### src/rtl/uart_pkt_pkg.sv
// uart_pkt_pkg: shared definitions for the UART packet framer.
//   pkt_state_t        - framer FSM state encoding
//   DEFAULT_SYNC_BYTE  - header byte sent ahead of every payload
package uart_pkt_pkg;

    typedef enum logic [1:0] {
        IDLE      = 2'd0,
        LOAD      = 2'd1,
        WAIT_ACK  = 2'd2,
        WAIT_DONE = 2'd3
    } pkt_state_t;

    localparam logic [7:0] DEFAULT_SYNC_BYTE = 8'hA5;

endpackage

### src/rtl/uart_packet_tx.sv
// uart_packet_tx: frames a WORD_BYTES payload word as a byte stream for an
// external uart_tx_8n1: SYNC_BYTE, payload bytes (order set by LSB_FIRST),
// and, when macro UART_PKT_CHECKSUM_EN is defined, an XOR checksum byte.
//
// Ports:
//   clk       in   clock, rising edge
//   rst       in   synchronous active-high reset
//   in_data   in   payload word, 8*WORD_BYTES bits
//   in_valid  in   payload word offered
//   in_ready  out  block can accept a word (IDLE)
//   tx_byte   out  byte for the UART transmitter
//   tx_start  out  one-cycle start pulse for the UART transmitter
//   tx_busy   in   UART transmitter busy flag
//   busy      out  packet in progress
//   pkt_done  out  one-cycle pulse after the final byte completes
module uart_packet_tx
    import uart_pkt_pkg::*;
#(
    parameter int unsigned WORD_BYTES = 2,
    parameter logic [7:0]  SYNC_BYTE  = DEFAULT_SYNC_BYTE,
    parameter bit          LSB_FIRST  = 1'b1
) (
    input  logic                    clk,
    input  logic                    rst,
    input  logic [8*WORD_BYTES-1:0] in_data,
    input  logic                    in_valid,
    output logic                    in_ready,
    output logic [7:0]              tx_byte,
    output logic                    tx_start,
    input  logic                    tx_busy,
    output logic                    busy,
    output logic                    pkt_done
);

`ifdef UART_PKT_CHECKSUM_EN
    localparam int unsigned FRAME_LEN = WORD_BYTES + 2;
`else
    localparam int unsigned FRAME_LEN = WORD_BYTES + 1;
`endif
    localparam int unsigned      IDX_W    = $clog2(WORD_BYTES + 3);
    localparam logic [IDX_W-1:0] LAST_IDX = IDX_W'(FRAME_LEN - 1);

    pkt_state_t              r_state;
    logic [8*WORD_BYTES-1:0] r_word;
    logic [IDX_W-1:0]        r_idx;
    logic [7:0]              r_tx_byte;
    logic                    r_tx_start;
    logic                    r_pkt_done;

    logic [IDX_W-1:0]        w_next_idx;
    logic [7:0]              w_next_byte;

`ifdef UART_PKT_CHECKSUM_EN
    logic [7:0] w_csum;

    always_comb begin
        w_csum = '0;
        for (int unsigned i = 0; i < WORD_BYTES; i++) begin
            w_csum = w_csum ^ r_word[8*i +: 8];
        end
    end
`endif

    // Byte for the frame position following r_idx; index 0 is SYNC_BYTE,
    // 1..WORD_BYTES are payload, and the checksum (if any) is last.
    always_comb begin
        w_next_idx  = r_idx + 1'b1;
        w_next_byte = '0;
        for (int unsigned i = 0; i < WORD_BYTES; i++) begin
            if (w_next_idx == IDX_W'(i + 1)) begin
                w_next_byte = r_word[8*(LSB_FIRST ? i : WORD_BYTES - 1 - i) +: 8];
            end
        end
`ifdef UART_PKT_CHECKSUM_EN
        if (w_next_idx == LAST_IDX) begin
            w_next_byte = w_csum;
        end
`endif
    end

    // tx_start is registered, so it is set on the edge that enters LOAD and
    // is high during the LOAD cycle. If the transmitter is still draining on
    // entry, LOAD waits and raises tx_start once tx_busy has been seen low.
    always_ff @(posedge clk) begin
        if (rst) begin
            r_state    <= IDLE;
            r_word     <= '0;
            r_idx      <= '0;
            r_tx_byte  <= '0;
            r_tx_start <= 1'b0;
            r_pkt_done <= 1'b0;
        end else begin
            r_tx_start <= 1'b0;
            r_pkt_done <= 1'b0;
            case (r_state)
                IDLE: begin
                    if (in_valid) begin
                        r_word     <= in_data;
                        r_idx      <= '0;
                        r_tx_byte  <= SYNC_BYTE;
                        r_tx_start <= !tx_busy;
                        r_state    <= LOAD;
                    end
                end
                LOAD: begin
                    if (r_tx_start) begin
                        r_state <= WAIT_ACK;
                    end else if (!tx_busy) begin
                        r_tx_start <= 1'b1;
                    end
                end
                WAIT_ACK: begin
                    if (tx_busy) begin
                        r_state <= WAIT_DONE;
                    end
                end
                WAIT_DONE: begin
                    if (!tx_busy) begin
                        if (r_idx == LAST_IDX) begin
                            r_pkt_done <= 1'b1;
                            r_state    <= IDLE;
                        end else begin
                            r_idx      <= w_next_idx;
                            r_tx_byte  <= w_next_byte;
                            r_tx_start <= 1'b1;
                            r_state    <= LOAD;
                        end
                    end
                end
                default: r_state <= IDLE;
            endcase
        end
    end

    assign in_ready = (r_state == IDLE);
    assign busy     = (r_state != IDLE);
    assign tx_byte  = r_tx_byte;
    assign tx_start = r_tx_start;
    assign pkt_done = r_pkt_done;

endmodule

### config.mk
export PLATFORM = ihp-sg13g2
export DESIGN_NAME = uart_packet_tx
export DESIGN_NICKNAME = d
export VERILOG_FILES = /design/src/rtl/uart_pkt_pkg.sv /design/src/rtl/uart_packet_tx.sv
export SDC_FILE = /design/constraint.sdc
export NUM_CORES = 1
export LEC_CHECK = 0
export BUFFER_PORTS_ARGS = -buffer_cell sg13g2_buf_2
export CAP_MARGIN = 40
export CORE_ASPECT_RATIO = 1.75
export CORE_MARGIN = 25
export CORE_UTILIZATION = 35
export DETAILED_ROUTE_END_ITERATION = 8
export HOLD_SLACK_MARGIN = 0.15
export PLACE_DENSITY = 0.65
export SETUP_SLACK_MARGIN = 0.02
export SLEW_MARGIN = 20
export SYNTH_ARGS = -nofsm -noshare
export SYNTH_HDL_FRONTEND = slang
export SYNTH_SLANG_ARGS = --single-unit
### constraint.sdc
create_clock -name clk -period 1.1 [get_ports clk]
set_input_delay 0.165 -clock clk [delete_from_list [all_inputs] [get_ports clk]]
set_output_delay 0.165 -clock clk [all_outputs]
set_load 0.02 [all_outputs]
==> flow_metrics.py <==
metrics = {
    "status": {
        "status": "completed",
    },
    "pwr": {
        "p_total_mw": 2.402,
        "p_per_area_nw_per_um2": 641.7,
        "leakage_nw": 277.4,
        "peakVddDrop_uv": 6693,
    },
    "timing": {
        "fin_crit_sh_pct": 90.35,
        "drv_fanout": 0,
        "finalMaxSlewViolations": 0,
        "tightest_slew_ns": 0.2055,
        "hold_viol": 0,
        "layout_min_cycle_time_ns": 0.9939,
        "finalSetupViolCount": 0,
        "fmax_mhz": 1006,
        "rsz0062_at_grt": "false",
        "setup_slack_ns": 0.1061,
        "skew_ns": 0.005414,
        "setup_tns_ns": 0,
        "max-slew-margin-rel_pct": 91.81,
    },
    "clock_network": {
        "clock_latency_ns": 0.22,
        "numCtsBuffers": 9,
        "cts_tree": "built",
        "htree_levels": 3,
        "clk_pin_slew_ns": 0.04,
        "cts_num_sinks": 31,
        "root_buffer": "buf_4",
        "cts_max_path_buffers": 2,
    },
    "setup_path": {
        "crit_arrival_ns": 1.10,
        "r2r-start": "r_idx[2]",
        "cp-startpoint": "r_idx[2]",
        "cp_max_fo": 5,
        "critPathMaxStageDelay_ns": 0.22,
        "worstSetupPathType": "reg -> reg",
        "crit_chain": "nor2_1 -> a21oi_2 -> nor2_2 -> mux2_1",
        "cpLargestDelayFamily": "simple AND/OR/NAND/NOR gates",
        "critical_path_buf_inv_count": 0,
        "cp-start-kind": "flop",
        "required_ns": 1.20,
        "cp_slowest_cell": "dfrbpq_1",
        "endpoint_kind": "flop",
    },
    "route": {
        "post_drt_wl_per_cell_um": 19.21,
        "wl_metal3_mm": 1.932,
        "metal2_length_mm": 2.943,
        "drtAntennaViolNets": 0,
        "drt_pass1_iterations": 4,
        "vias": 1241,
        "avgViaCountPerCell": 4.848,
        "route.metal4.wl_um": 42,
        "drtIter0Drc": 30,
        "drc": 0,
        "drt_wl_total_mm": 4.917,
    },
    "layout": {
        "final_area_um2": 3743,
        "area_growth_pct": 31.65,
        "nFillCells": 490,
        "drive_gt1_share_pct": 18.75,
        "antenna_cells": 0,
        "layout.nets": 277,
    },
    "placement": {
        "dp_slack_ns": 0.09280,
        "post_dp_cell_area_um2": 3309,
        "gp_congestion": 0.4951,
        "port-buffer-count": 31,
        "dpl.hpwl_mm": 3.939,
    },
    "yosys": {
        "ys_seq_elements": 31,
        "netlist_instances": 163,
        "netlist_area_um2": 2843,
        "yosysSeqAreaShare_pct": 53.42,
        "yosysWarnings": 1,
        "synth.distinct_cells": 25,
        "post_synth.cell_area_avg_um2": 17.44,
    },
    "floorplan": {
        "die_h_um": 169.2,
        "rows": 31,
        "die-area_um2": 19990,
        "design.core.area_um2": 7931,
        "die_w_um": 118.1,
        "initial_utilization_pct": 35.85,
        "ios": 32,
        "taps": 0,
    },
    "min_path": {
        "hold_path.class": "in -> reg",
        "hp-start": "tx_busy",
    },
    "global_route": {
        "grt_pass1_vias": 1346,
        "antenna_found_initial": 0,
        "grt_pass1_wl_mm": 7.855,
        "grt_max_degree": 9,
        "grt_overflow": 0,
        "grt_use_total_pct": 3.721,
    },
    "flow_run": {
        "drv_cap": 0,
    },
}
==> repair_timing <==
action,CTS,global route
setup endpoints to repair,0,16
hold buffers,18,0
resized for setup,0,2
hold endpoints to repair,20,0
setup buffers,0,0
==> cells by family after synthesis <==
family / synth area share (%)
multiplexers: 7.658
other: 0.2553
AO/OA/AOI/OAI: 10.14
AND/OR/NAND/NOR: 23.17
buffers and inverters: 5.361
flip-flops: 53.42
==> cells in the mapped netlist, drive strengths merged <==
master	n	area (um2)
nor2	6	50.80
nor4	5	76.20
nor3	9	81.65
mux2	12	217.7
nor2b	10	90.72
nand2b	2	18.14
buf	11	141.5
o21ai	1	9.072
a22oi	2	21.70
nand2	36	264.9
and2	6	54.43
nand3	1	9.072
inv	2	10.89
nand3b	1	12.70
tiehi	1	7.258
dfrbpq	31	1519
a21oi	25	232.2
a21o	2	25.40
==> metal layers <==
metal   track usage [%]  share of wire [%]  vias to the layer above
Metal1                -                  -                      733
Metal2            10.37                 60                      497
Metal3            5.149                 39                       11
Metal4                0               0.85                        0
Metal5                0                  0                        -
==> flip-flops by register name, summed over array words and instances (netlist names) <==
signal / count
r_word: 16
tx_byte: 8
r_idx: 3
r_state: 2
pkt_done: 1
tx_start: 1
==> through the flow <==
stage / hold WS [ns] / utilization, % / instances
floorplan: 0.2255 / - / 193
global route: 0.1522 / 47.20 / 256
global placement: 0.2869 / 41.73 / 228
detailed placement: 0.2910 / 41.73 / 228
CTS: 0.1526 / 47.15 / 256
finish: 0.1631 / 47.20 / 256
==> tightest hold or removal path: stages <==
cell and delay [ns]:
buf_2 0.08, nand2_1 0.04, a21oi_1 0.05
==> where the power goes <==
group	internal [mW]	total, mW	switching [mW]
Combinational	0.119	0.234	0.114
Sequential	1.59	1.61	0.0209
Clock	0.301	0.553	0.252
==> layout by cell type, fill, tap and decap left out, drive strengths merged, types with 2 or more instances in the layout <==
master / count
tiehi: 31
nor4: 5
nor3: 9
and2: 6
nor2b: 10
nor2: 6
nand2: 36
a22oi: 2
a21oi: 25
mux2: 12
dlygate4sd3: 18
a21o: 2
dfrbpq: 31
nand2b: 2
inv: 3
buf: 55
==> path summary, 6_finish.rpt <==
kind,endpoint,slack [ns],depth (start not counted)
max,tx_byte[1],0.11,4
min,r_state[0],0.16,3
max reg2reg,tx_byte[1],0.11,4
min reg2reg,r_word[13],0.30,2
==> area by class of cell <==
cell class                      count  area [um2]  share of cell area, %
Clock buffer                        9       130.6                  3.490
Clock inverter                      1       5.443                 0.1454
Inverter                            2       10.89                 0.2908
Multi-Input combinational cell    118        1165                  31.12
Sequential cell                    31        1519                  40.57
Tie cell                           31       225.0                  6.011
Timing Repair Buffer               64       687.7                  18.37
Power figures use the tool's default switching activity.
